<file path="src/rtl/regpair_file_p.sv">
// Register file of NPAIR byte-addressable pairs with a 3-state inc/dec engine.
// Define REGPAIR_ZERO_EN to add the registered zero_out flag.
module regpair_file_p #(
    parameter  int DW    = 8,
    parameter  int NPAIR = 6,
    localparam int AW    = 2 * DW,
    localparam int SW    = (NPAIR > 1) ? $clog2(NPAIR) : 1
) (
    input  logic          clk,
    input  logic          rst,
    input  logic          wr_en,
    input  logic [SW-1:0] wr_sel,
    input  logic          wr_hi,
    input  logic [DW-1:0] wr_data,
    input  logic          rd_en,
    input  logic [SW-1:0] rd_sel,
    input  logic          rd_hi,
    output logic [DW-1:0] rd_data,
    output logic          rd_valid,
    input  logic          op_valid,
    output logic          op_ready,
    input  logic [SW-1:0] op_sel,
    input  logic          op_dec,
    input  logic          op_two,
    input  logic          op_wb,
    output logic [AW-1:0] addr_out,
    output logic [AW-1:0] result,
    output logic          carry_out,
    output logic          op_done
`ifdef REGPAIR_ZERO_EN
    ,
    output logic          zero_out
`endif
);

    localparam logic [1:0] IDLE = 2'd0;
    localparam logic [1:0] CALC = 2'd1;
    localparam logic [1:0] WB   = 2'd2;

    localparam logic [SW:0] NPAIR_L = (SW + 1)'(NPAIR);

    logic [AW-1:0] pairs [NPAIR];
    logic [1:0]    state;
    logic [SW-1:0] cap_sel;
    logic          cap_ok;
    logic          cap_dec;
    logic          cap_two;
    logic          cap_wb;
    logic [AW:0]   step;
    logic [AW:0]   calc;
    logic          wr_ok;
    logic          rd_ok;
    logic          op_ok;
    logic          wb_fire;

    assign wr_ok    = ({1'b0, wr_sel} < NPAIR_L);
    assign rd_ok    = ({1'b0, rd_sel} < NPAIR_L);
    assign op_ok    = ({1'b0, op_sel} < NPAIR_L);
    assign op_ready = (state == IDLE);
    assign wb_fire  = (state == WB) && cap_wb && cap_ok;

    // Extra MSB of the AW+1 bit sum/difference is the carry or borrow.
    always_comb begin
        step = {{(AW-1){1'b0}}, cap_two, ~cap_two};
        calc = '0;
        if (cap_dec)
            calc = {1'b0, addr_out} - step;
        else
            calc = {1'b0, addr_out} + step;
    end

    // NOTE: the pair storage is a small flop array, so it is cleared on reset like
    // any other state; a RAM macro could not be reset this way.
    always_ff @(posedge clk) begin
        if (rst) begin
            for (int i = 0; i < NPAIR; i++)
                pairs[i] <= '0;
            rd_data  <= '0;
            rd_valid <= 1'b0;
        end else begin
            rd_valid <= rd_en;
            // Non-blocking reads of pairs see the pre-write value on a collision.
            if (rd_en)
                rd_data <= !rd_ok ? '0 :
                           rd_hi  ? pairs[rd_sel][AW-1:DW] : pairs[rd_sel][DW-1:0];
            if (wr_en && wr_ok) begin
                if (wr_hi)
                    pairs[wr_sel][AW-1:DW] <= wr_data;
                else
                    pairs[wr_sel][DW-1:0] <= wr_data;
            end
            // Last assignment wins, so writeback overrides a same-pair byte write.
            if (wb_fire)
                pairs[cap_sel] <= result;
        end
    end

    always_ff @(posedge clk) begin
        if (rst) begin
            state     <= IDLE;
            addr_out  <= '0;
            result    <= '0;
            carry_out <= 1'b0;
            op_done   <= 1'b0;
            cap_sel   <= '0;
            cap_ok    <= 1'b0;
            cap_dec   <= 1'b0;
            cap_two   <= 1'b0;
            cap_wb    <= 1'b0;
`ifdef REGPAIR_ZERO_EN
            zero_out  <= 1'b0;
`endif
        end else begin
            op_done <= 1'b0;
            case (state)
                IDLE: begin
                    if (op_valid) begin
                        state    <= CALC;
                        addr_out <= op_ok ? pairs[op_sel] : '0;
                        cap_sel  <= op_sel;
                        cap_ok   <= op_ok;
                        cap_dec  <= op_dec;
                        cap_two  <= op_two;
                        cap_wb   <= op_wb;
                    end
                end
                CALC: begin
                    state     <= WB;
                    result    <= calc[AW-1:0];
                    carry_out <= calc[AW];
                    op_done   <= 1'b1;
`ifdef REGPAIR_ZERO_EN
                    zero_out  <= (calc[AW-1:0] == '0);
`endif
                end
                WB:      state <= IDLE;
                default: state <= IDLE;
            endcase
        end
    end

endmodule

</file>
<file path="config.mk">
export PLATFORM = asap7
export DESIGN_NAME = regpair_file_p
export DESIGN_NICKNAME = d
export VERILOG_FILES = /design/src/rtl/regpair_file_p.sv
export SDC_FILE = /design/constraint.sdc
export NUM_CORES = 1
export LEC_CHECK = 0
export BUFFER_PORTS_ARGS = -buffer_cell BUFx4_ASAP7_75t_R
export CORE_AREA = 1.5 1.5 17.2 17.4
export CORNER = TC
export DETAILED_ROUTE_END_ITERATION = 10
export DIE_AREA = 0 0 18.7 18.9
export GPL_TIMING_DRIVEN = 0
export PLACE_DENSITY = 0.78
export SYNTH_ARGS = -nofsm -noshare
export SYNTH_HDL_FRONTEND = slang
export SYNTH_SLANG_ARGS = --single-unit
export TNS_END_PERCENT = 100
</file>
<file path="constraint.sdc">
# times in ps, capacitances in fF
create_clock -name clk -period 480 [get_ports clk]
set_clock_uncertainty 10 [all_clocks]
set_input_delay 48 -clock clk [delete_from_list [all_inputs] [get_ports clk]]
set_output_delay 48 -clock clk [all_outputs]
set_load 1 [all_outputs]
</file>
Word level (Yosys, flattened, before mapping)

Memory sizes are Yosys's and may differ from the RTL's.
Cells that the tools add are included.

Flip-flop bits (word level): 52
Memory bits (writable): 96
Input port bits: 27
Output and inout bits: 44
Word-level logic and storage cells: 55
Memories: 1

Memory list:

| memory | depth | bits a word | rd ports | clocked after Yosys merged registers in | wr ports | RTL line | text |
|---|---|---|---|---|---|---|---|
| pairs  | 6     | 16          | 2        | 0                                       | 6        | 42       | `logic [AW-1:0] pairs [NPAIR];` |

Add/subtract/negate cells: 2
Order comparisons: 3
Eq/ne operators: 3
Muxes and demuxes: 26
Bitwise gates (word level): 1
Reductions and logical operators: 7

Operator list:

| operator                                             | number |
|---|---|
| 2-to-1 mux 16 bit                                    | 3 |
| OR reduction 16 bit                                  | 2 |
| adder 16 x 2 -> 17 bit                               | 1 |
| 2-to-1 mux 17 bit                                    | 1 |
| subtractor 16 x 2 -> 17 bit                          | 1 |
| 2-to-1 mux 8 bit                                     | 2 |
| 2-to-1 mux 1 bit                                     | 15 |
| < comparator 3 bit (second input constant)           | 3 |
| 2-to-1 mux 3 bit                                     | 2 |
| 2-to-1 mux 2 bit                                     | 2 |
| one-hot mux 2 bit (2 select lines)                   | 1 |
| logical AND 1 bit                                    | 3 |
| equality test 2 x 1 -> 1 bit (second input constant) | 1 |
| equality test 2 bit (second input constant)          | 1 |
| zero test 2 bit                                      | 1 |
| != test 2 bit (second input constant)                | 1 |
| AND reduction 2 bit                                  | 1 |
| NOT 1 bit                                            | 1 |

Logic depth before layout (Yosys ltp)

Gate-level depths: netlist of run 1.

Depth after elaboration: 8
Gate-level depth with buffers: 11
Gate-level depth less buffers: 9

Worst setup path before layout of run 1

Ideal clock, no wire load.

Path type: register to register
Start: reg cap_dec
End: reg result[8]
Setup time: 18.0 ps
Arrival: 396.2 ps
Data required time: 452.0 ps
Setup slack: 55.8 ps
Stages on the path, launching flop included: 12
Buffers on the path: 2
Clock period less this slack: 424.2 ps
Cells stage by stage: DFFHQNx1 -> INVx1 -> BUFx2 -> BUFx2 -> AND2x2 -> FAx1 -> OR4x1 -> AO21x1 -> OR4x1 -> AND2x2 -> XNOR2x2 -> OA21x2

Word-level cells in the longest chain between the ends: 1

RTL lines:

| what                   | RTL line | text |
|---|---|---|
| from (decl)            | 46       | `logic cap_dec;` |
| from (signal assigned) | 122      | `cap_dec <= op_dec;` |
| 2-to-1 mux 17 bit      | 66       | `if (cap_dec)` |
| to (signal assigned)   | 129      | `result <= calc[AW-1:0];` |
| to (decl)              | 27       | `output logic [AW-1:0] result,` |

No other way between the ends.
A chain may end at the register's enable or synchronous reset.

Final worst setup path of run 1

Ends and elaborated chain as after synthesis.

==> results of run 1 <==
[sequential cells by signal (all words and copies together) (netlist names)]
name	flops
addr_out	16
cap_dec	1
cap_ok	1
cap_sel	3
cap_two	1
cap_wb	1
carry_out	1
op_done	1
pairs	96
rd_data	8
rd_valid	1
result	16
state	2
[cell type report]
class                   count  area share, %
repair buffers             76           4.97
well taps                 116           2.25
clock inverters             5          0.310
plain buffers              89           4.47
flip-flops and latches    148           28.7
inverters                 121           3.53
multi-input cells         723           51.8
clock buffers              27           3.98
[where the power goes]
part / switching [W] / internal, W
sequential: 0.0000118 / 0.000383
clock: 0.000154 / 0.000268
combinational: 0.000106 / 0.000106
total: 0.000272 / 0.000757
[per-layer routing]
layer,part of all wire [%],up-vias
M1,-,4086
M2,34,5849
M3,49,961
M4,13,106
M5,3.9,0
M6,0,0
M7,0,-
[worst max-delay path: stages (launching register included)]
cell	delay (ps)
DFFHQNx1	59
INVx1	26
BUFx2	41
BUFx2	44
AND2x2	33
FAx1	39
OR4x1	55
AO21x1	28
OR4x1	37
AND2x2	22
XNOR2x2	29
OA21x2	21
[worst min path at each step]
| stage | to | slack (ps) | cells past startpoint |
|---|---|---|---|
| 3_3_place_gp | carry_out | 53 | 1 |
| 2_1_floorplan | carry_out | 46 | 1 |
| 6_report | cap_dec | 6 | 3 |
| 5_1_grt | cap_two | 4 | 3 |
| 3_5_place_dp | carry_out | 52 | 1 |
| 4_1_cts | cap_dec | 7 | 3 |
[kinds of logic (layout without fill, tap and decap cells)]
kind of cell / Yosys count / count (layout) / synth area share (%)
buffers and inverters: 210 / 318 / 9.05
AND/OR/NAND/NOR: 326 / 326 / 22.1
flip-flops: 148 / 148 / 32.4
XOR/XNOR: 21 / 21 / 2.53
adder cells (fa/ha/maj): 1 / 1 / 0.153
AO/OA/AOI/OAI: 375 / 375 / 33.8
[stage by stage]
step / area, sq um / utilization, %
6_report: 151 / 61.4
5_1_grt: 151 / 61.4
4_1_cts: 151 / 61.4
3_5_place_dp: 143 / 58.5
3_3_place_gp: 143 / 58.5
2_1_floorplan: 133 / -
[what timing repair did]
action                                  in CTS  in global routing
endpoints found under the hold margin       12                  0
setup buffers                                1                  0
gates resized for setup                      0                  0
hold buffers                                 9                  0
endpoints found under the setup margin       1                  0
[synth_stat cells (all sizes together), types with 8 or more instances]
library cell / n / area, sq um
AO222: 23 / 4.02
INV: 121 / 5.32
AND4: 8 / 0.816
OR3: 18 / 1.57
NAND2: 46 / 4.02
NOR2: 37 / 3.35
OR5: 10 / 1.17
AND3: 21 / 1.84
OR4: 11 / 1.12
OAI22: 19 / 2.77
AO221: 45 / 6.56
AND2: 139 / 12.2
AOI21: 9 / 1.05
OA222: 27 / 4.72
XNOR2: 17 / 2.73
AO21: 136 / 11.9
OA211: 60 / 7.00
AOI211: 9 / 1.57
OA21: 29 / 2.96
OR2: 30 / 2.62
BUF: 89 / 6.74
DFFHQN: 148 / 43.2
OA33: 8 / 1.17
==> flow_summary.ini, run 1 <==
[outcome]
status = finished clean

[critical_path]
ff2ff_setup_slack_ps = 16
worst_ep_arrival_time_ps = 526
crit_start = cap_dec
rr_startpoint = cap_dec
end_kind = flop
crit_fanout = 10
crit_path_start_kind = flop
crit_type = reg -> reg
worstReg2RegEnd = result[8]
critPathCapture = result[8]
critPathRequiredTime_ps = 542
ff2ff_path_depth = 11

[final_layout]
drive_above_1_share_pct = 45.4
antenna_cells = 0
area_growth_pct = 13.0
fillers = 1301
final_cell_mix = DFFHQNx1 (148), AND2x2 (139), AO21x1 (136), INVx1 (119), BUFx2 (93)
multi_input_area_sq_um = 78.1
regArea_sq_um = 43.2
instances_no_fill = 1305
nets = 1204
mostFrequentLayoutCell = DFFHQNx1

[placed_design]
io_buffers = 66
pre_cts_slack_ps = -0.334
dp_cells = 1263
place.gp.congestion = 0.624
place_hpwl_mm = 2.94

[clock_network]
cts-htree-levels = 4
clk_pin_slew_ps = 18
cts_sinks = 148
cts_buffers = 17
cts_tree = done
worstSkewPairLatency_ps = 87
clockRootBuffer = BUFx4
clock_path_buffers = 2

[global_route]
groute.usage.overall_pct = 12.4
gr-total-overflow = 0
grt_pass1_vias = 9398
grt_pass1_wl_mm = 5.44
grt_use_m4_pct = 3.22
grt_busiest_layer = M2
m2_usage_pct = 28.3
grt_max_degree = 17
m3_usage_pct = 25.3

[yosys]
ys_async_sr_fraction_pct = 0
yosysWarnings = 1
syn_avg_cell_area_sq_um = 0.123
syn_nets = 1109
ys_types = 36
netlist_area_sq_um = 133
yosys_most_used_dff = DFFHQNx1
ys_ff_latch = 148
postSynthCellCount = 1081
yosysSeqAreaShare_pct = 32.4

[sta]
hold_ws_ps = 6.48
fmax_mhz = 2150
fin_crit_ps = 464
slew_viol_final = 0
setup_tns_ps = 0
rsz0062_at_grt = no
setup_ws_ps = 15.7
tightest_slew_ps = 104
period_share_pct = 96.7
max_slew_margin_pct = 67.4
setup_violations = 0
timing_hold_violations_final = 0

[routing]
wl_m3_mm = 1.84
drt-initial-drc-count = 414
routed_wl_mm = 3.76
dr.pass1.iters = 4
via_count = 11002
m2Wirelength_mm = 1.26
wire_per_inst_microns = 2.88
drc = 0
wl_m4_microns = 505
antenna_left = 0
vias_per_cell = 8.43

[pwr]
fin_total_pwr_w = 0.00103
ir_drop_mv = 2.24
power.density_nw_per_um2 = 6830
p_leak_nw = 136

[die]
die_h_microns = 18.9
start_util_pct = 54.4
ios = 71
rows = 58
die_width_microns = 18.7
core_area_sq_um = 245
dieArea_sq_um = 353

[hold_path]
hold_start = op_dec
min_path_type = in -> reg

[flow_run]
cap_violations = 0
Power figures use the tool's default switching activity.
==> run 2, diff against run 1 <==
Settings changed: CORE_AREA 1.5 1.5 17.2 17.4 to 1 1 16.7 16.9, DIE_AREA 0 0 18.7 18.9 to 0 0 17.7 17.9.
==> run 2 against run 1 <==
- sequential cell count did not move
- sequential share of layout area hardly changed
- clock power is 4% lower
- utilization fell by 0.089 points
- final cell count did not move
- die area is 10% lower
- global-route usage increased by 1.6 points
- count of clock-buffer cells in the layout did not move
- worst hold slack about the same
- critical path type unchanged
- largest cell class unchanged
==> flow_summary.ini, run 2 (synthesis results as in run 1) <==
[outcome]
status = finished clean

[die]
dieArea_sq_um = 317
core_area_sq_um = 245
die_h_microns = 17.9
die_width_microns = 17.7
start_util_pct = 54.4
rows = 58
ios = 71

[critical_path]
ff2ff_setup_slack_ps = 14
ff2ff_path_depth = 11
end_kind = flop
worst-path-buf-inv = 3
slowest_stage = DFFHQNx1
worst_ep_arrival_time_ps = 528
crit_chain = INVx1 > BUFx2 > BUFx3 > AND2x2 > FAx1 > OR4x1 > AO21x1 > OR4x1 > AND2x2 > XNOR2x2 > OA21x2
critPathRequiredTime_ps = 542
worstReg2RegEnd = result[8]
critPathMaxStageDelay_ps = 66
crit_type = reg -> reg
crit_path_start_kind = flop
crit_fanout = 10
critical-path-top-delay-family = simple AND/OR/NAND/NOR gates
rr_startpoint = cap_dec

[global_route]
grt_pass1_wl_mm = 5.51
m2_usage_pct = 31.5
grt_busiest_layer = M2
groute.usage.overall_pct = 14.0
grt_pass1_vias = 9587
gr-total-overflow = 0
grt_max_degree = 17
grt_use_m4_pct = 3.58
m3_usage_pct = 29.3

[placed_design]
place_hpwl_mm = 2.92
dp_cells = 1263
place.gp.congestion = 0.642
io_buffers = 66

[hold_path]
hold_start = op_dec
min_path_type = in -> reg
holdPathEnd = cap_dec
min_path_cells = 3

[pwr]
power.density_nw_per_um2 = 6750
p_leak_nw = 135
ir_drop_mv = 2.52

[clock_network]
clk_pin_slew_ps = 18
cts_tree = done
worstSkewPairLatency_ps = 87
cts_sinks = 148
cts_buffers = 17
clock_path_buffers = 2
cts-htree-levels = 4
clockRootBuffer = BUFx4

[final_layout]
mostFrequentLayoutCell = DFFHQNx1
antenna_cells = 0
largest_reg_flops = 96
nets = 1204
final_cell_mix = DFFHQNx1 (148), AND2x2 (139), AO21x1 (136), INVx1 (119), BUFx2 (90)
fillers = 1298
top_register = pairs
largestRegisters = pairs: 96 flops, addr_out: 16 flops, result: 16 flops
drive_above_1_share_pct = 45.4
instances_no_fill = 1305
area_growth_pct = 12.8

[routing]
drt-initial-drc-count = 428
routed_wl_mm = 3.76
vias_per_cell = 8.47
wire_per_inst_microns = 2.88
via_count = 11057
drc = 0
dr.pass1.iters = 7
antenna_left = 0

[sta]
timing_hold_violations_final = 0
fmax_mhz = 2140
fin_crit_ps = 466
rsz0062_at_grt = no
tightest_slew_ps = 110
setup_violations = 0
max_slew_margin_pct = 65.5
slew_viol_final = 0
setup_tns_ps = 0
period_share_pct = 97.1

[flow_run]
cap_violations = 0
run 2: power by group:
| group | total [W] | switching, W | leakage, nW | internal, W |
|---|---|---|---|---|
| clock | 0.000407 | 0.000154 | 9.19 | 0.000253 |
| combinational | 0.000213 | 0.000107 | 93.5 | 0.000106 |
| sequential | 0.000395 | 0.0000119 | 32.8 | 0.000383 |
| total | 0.00102 | 0.000272 | 135 | 0.000743 |
run 2: routing by layer:
layer / up-vias / routed length (microns)
M1: 4087 / -
M6: 0 / 0
M4: 115 / 514
M3: 951 / 1850
M7: - / 0
M5: 2 / 125
M2: 5902 / 1270
run 2: what timing repair did:
action | CTS | global route
hold buffers | 8 | 0
setup endpoints to repair | 0 | 4
setup buffers | 0 | 2
gates resized for setup | 0 | 1
endpoints found under the hold margin | 12 | 0
run 2: area by class of cell:
type / instances / area (sq um) / area share [%]
inverters: 121 / 5.32 / 3.54
flip-flops and latches: 148 / 43.2 / 28.7
repair buffers: 76 / 7.49 / 4.98
well taps: 116 / 3.38 / 2.25
plain buffers: 89 / 6.75 / 4.49
multi-input cells: 723 / 78.1 / 51.9
clock buffers: 27 / 5.72 / 3.80
clock inverters: 5 / 0.496 / 0.330
run 2: how the worst max path moves through the flow:
stage                        from         to  slack [ps]  cells past startpoint
after floorplan           cap_dec  result[8]          56                     11
after global placement    cap_dec  result[8]           4                     11
after detailed placement  cap_dec  result[8]        0.02                     11
after CTS                 cap_dec  result[8]         0.2                     11
after global routing      cap_dec  result[8]           5                     11
final                     cap_dec  result[8]          14                     11
run 2: metrics by stage:
step	total power (W)	util [%]	hold WS [ps]	setup WS, ps	cell area [sq um]
floorplan	0.000567	-	46.4	55.8	133
global placement	0.000614	58.5	52.6	3.50	143
detailed placement	0.000615	58.5	51.2	0.0213	143
CTS	0.00101	61.2	6.06	0.243	150
global route	0.00103	61.3	2.06	5.22	150
finish	0.00102	61.3	6.51	13.8	150
run 2: worst register-to-register path, delay by kind of cell (launching register included):
family	cells	stage delay [ps]
simple gates	4	145
buf+inv	3	113
flops	1	66
compound gates	2	50
fa+ha+maj	1	39
xor+xnor	1	30
==> run 3, diff against run 2 <==
Settings changed: CORE_AREA 1 1 16.7 16.9 to 1 1 12.9 21.9, DIE_AREA 0 0 17.7 17.9 to 0 0 13.9 22.9.
==> run 3 against run 2 <==
- utilization is 0.28 points higher
- count of clock-buffer cells in the layout shrank 4
- die area increased by 0.47%
- critical path depth is the same
- sequential share of layout area fell by 0.20 points
- critical endpoint unchanged
- global-route usage up 1.8 points
==> flow_summary.ini, run 3 (synthesis results as in run 1) <==
[outcome]
status = finished clean

[global_route]
groute.usage.overall_pct = 15.9
grt_max_degree = 17
gr-total-overflow = 0
grt_pass1_vias = 9923
grt_pass1_wl_mm = 5.98

[sta]
fmax_mhz = 2130
slew_viol_final = 0
period_share_pct = 97.6
max_slew_margin_pct = 67.3
tightest_slew_ps = 105
fin_crit_ps = 469
setup_violations = 0
rsz0062_at_grt = no
setup_tns_ps = 0
timing_hold_violations_final = 0

[placed_design]
place.gp.congestion = 0.670
place_hpwl_mm = 3.41
io_buffers = 66

[clock_network]
cts_buffers = 17
cts_tree = done
cts_sinks = 148
clock_path_buffers = 2
clockRootBuffer = BUFx4
cts-htree-levels = 4
clk_pin_slew_ps = 18
worstSkewPairLatency_ps = 90

[routing]
routed_wl_mm = 4.20
wire_per_inst_microns = 3.13
drc = 0
via_count = 11324
vias_per_cell = 8.43
antenna_left = 0
dr.pass1.iters = 4
drt-initial-drc-count = 305

[final_layout]
largestRegisters = pairs: 96 flops, addr_out: 16 flops, result: 16 flops
largest_reg_flops = 96
fillers = 1331
final_cell_mix = DFFHQNx1 (148), AND2x2 (139), AO21x1 (136), INVx1 (119), BUFx2 (92)
mostFrequentLayoutCell = DFFHQNx1
drive_above_1_share_pct = 45.4
nets = 1204
antenna_cells = 0
top_register = pairs
area_growth_pct = 13.6

[critical_path]
critPathRequiredTime_ps = 545
worst_ep_arrival_time_ps = 533
end_kind = flop
slowest_stage = DFFHQNx1
crit_type = reg -> reg
crit_chain = INVx1 > BUFx2 > BUFx3 > AND2x2 > FAx1 > OR4x1 > AO21x1 > OR4x1 > AND2x2 > XNOR2x2 > OA21x2
critPathMaxStageDelay_ps = 72
crit_fanout = 10
crit_path_start_kind = flop

[die]
rows = 77
core_area_sq_um = 246
start_util_pct = 54.2
die_h_microns = 22.9
ios = 71
dieArea_sq_um = 318
die_width_microns = 13.9

[pwr]
ir_drop_mv = 2.71
power.density_nw_per_um2 = 6670
fin_total_pwr_w = 0.00101
switching_share_pct = 28.6
p_sw_w = 0.000289
p_seq_share_pct = 39.2
combPwrFrac_pct = 21.4
p_int_w = 0.000721
p_leak_nw = 135
clockPowerShare_pct = 39.4

[flow_run]
cap_violations = 0

[hold_path]
min_path_type = in -> reg
==> run 3: cell types whose count changed in the layout (fill, tap and decap cells not counted), sizes merged <==
cell / change
INV: +3
CKINVDC: +1
BUF: -4
==> run 3: what timing repair did <==
item                       in CTS  in global routing
setup endpoints to repair       0                  5
hold endpoints to repair       12                  1
setup buffers                   0                  1
hold buffers                    8                  1
gates resized for setup         0                  1
==> run 3: layout make-up <==
cell class / count / area [sq um] / share of cell area (%)
inverter: 121 / 5.32 / 3.51
clock buffer: 23 / 5.03 / 3.32
sequential: 148 / 43.2 / 28.5
multi-input combinational: 723 / 78.1 / 51.5
tap: 154 / 4.49 / 2.96
timing repair buffer: 76 / 7.48 / 4.94
clock inverter: 9 / 1.15 / 0.760
buffer: 89 / 6.75 / 4.46
==> run 3: critical path: cells and delay by family, from the launching register on <==
| family | cells | cell delay (ps) |
|---|---|---|
| and+or+nand+nor | 4 | 143 |
| buffers and inverters | 3 | 106 |
| DFF | 1 | 72 |
| AOI/OAI and AO/OA | 2 | 48 |
| adders and majority gates | 1 | 41 |
| xor gates and xnor gates | 1 | 27 |
==> run 3: per-stage QoR <==
stage	setup WS, ps	cells	util (%)	hold slack (ps)	cell area, sq um
6_report	11.3	1343	61.6	3.77	151
5_1_grt	4.27	1343	61.6	0.0402	151
4_1_cts	4.35	1341	61.5	3.05	151
3_5_place_dp	5.69	1301	58.8	50.9	145
3_3_place_gp	7.18	1301	58.8	51.6	145
2_1_floorplan	55.8	1081	-	46.4	133
==> run 3: power groups by stage <==
| stage | registers, W | clock network, W | logic [W] |
|---|---|---|---|
| after detailed placement | 0.000408 | 0 | 0.000211 |
| after floorplan | 0.000405 | 0 | 0.000162 |
| after global placement | 0.000408 | 0 | 0.000210 |
| final | 0.000396 | 0.000398 | 0.000216 |
| after CTS | 0.000396 | 0.000396 | 0.000213 |
| after global routing | 0.000396 | 0.000408 | 0.000223 |
==> run 3: path summary, 6_finish.rpt <==
path                                 from   endpoint  slack [ps]  cells after the start
worst max-delay path              cap_dec  result[8]          11                     11
worst min-delay path                op_wb     cap_wb           4                      3
worst max register to register    cap_dec  result[8]          11                     11
worst min register to register  carry_out  carry_out          52                      1
==> run 3: routing by layer <==
metal / vias to the layer above / wire, microns / track usage (%)
M7: - / 0 / 0
M1: 4086 / - / -
M2: 6199 / 1120 / 26.2
M6: 0 / 2 / 0
M3: 865 / 2370 / 37.5
M5: 7 / 326 / 8.91
M4: 167 / 377 / 3.88
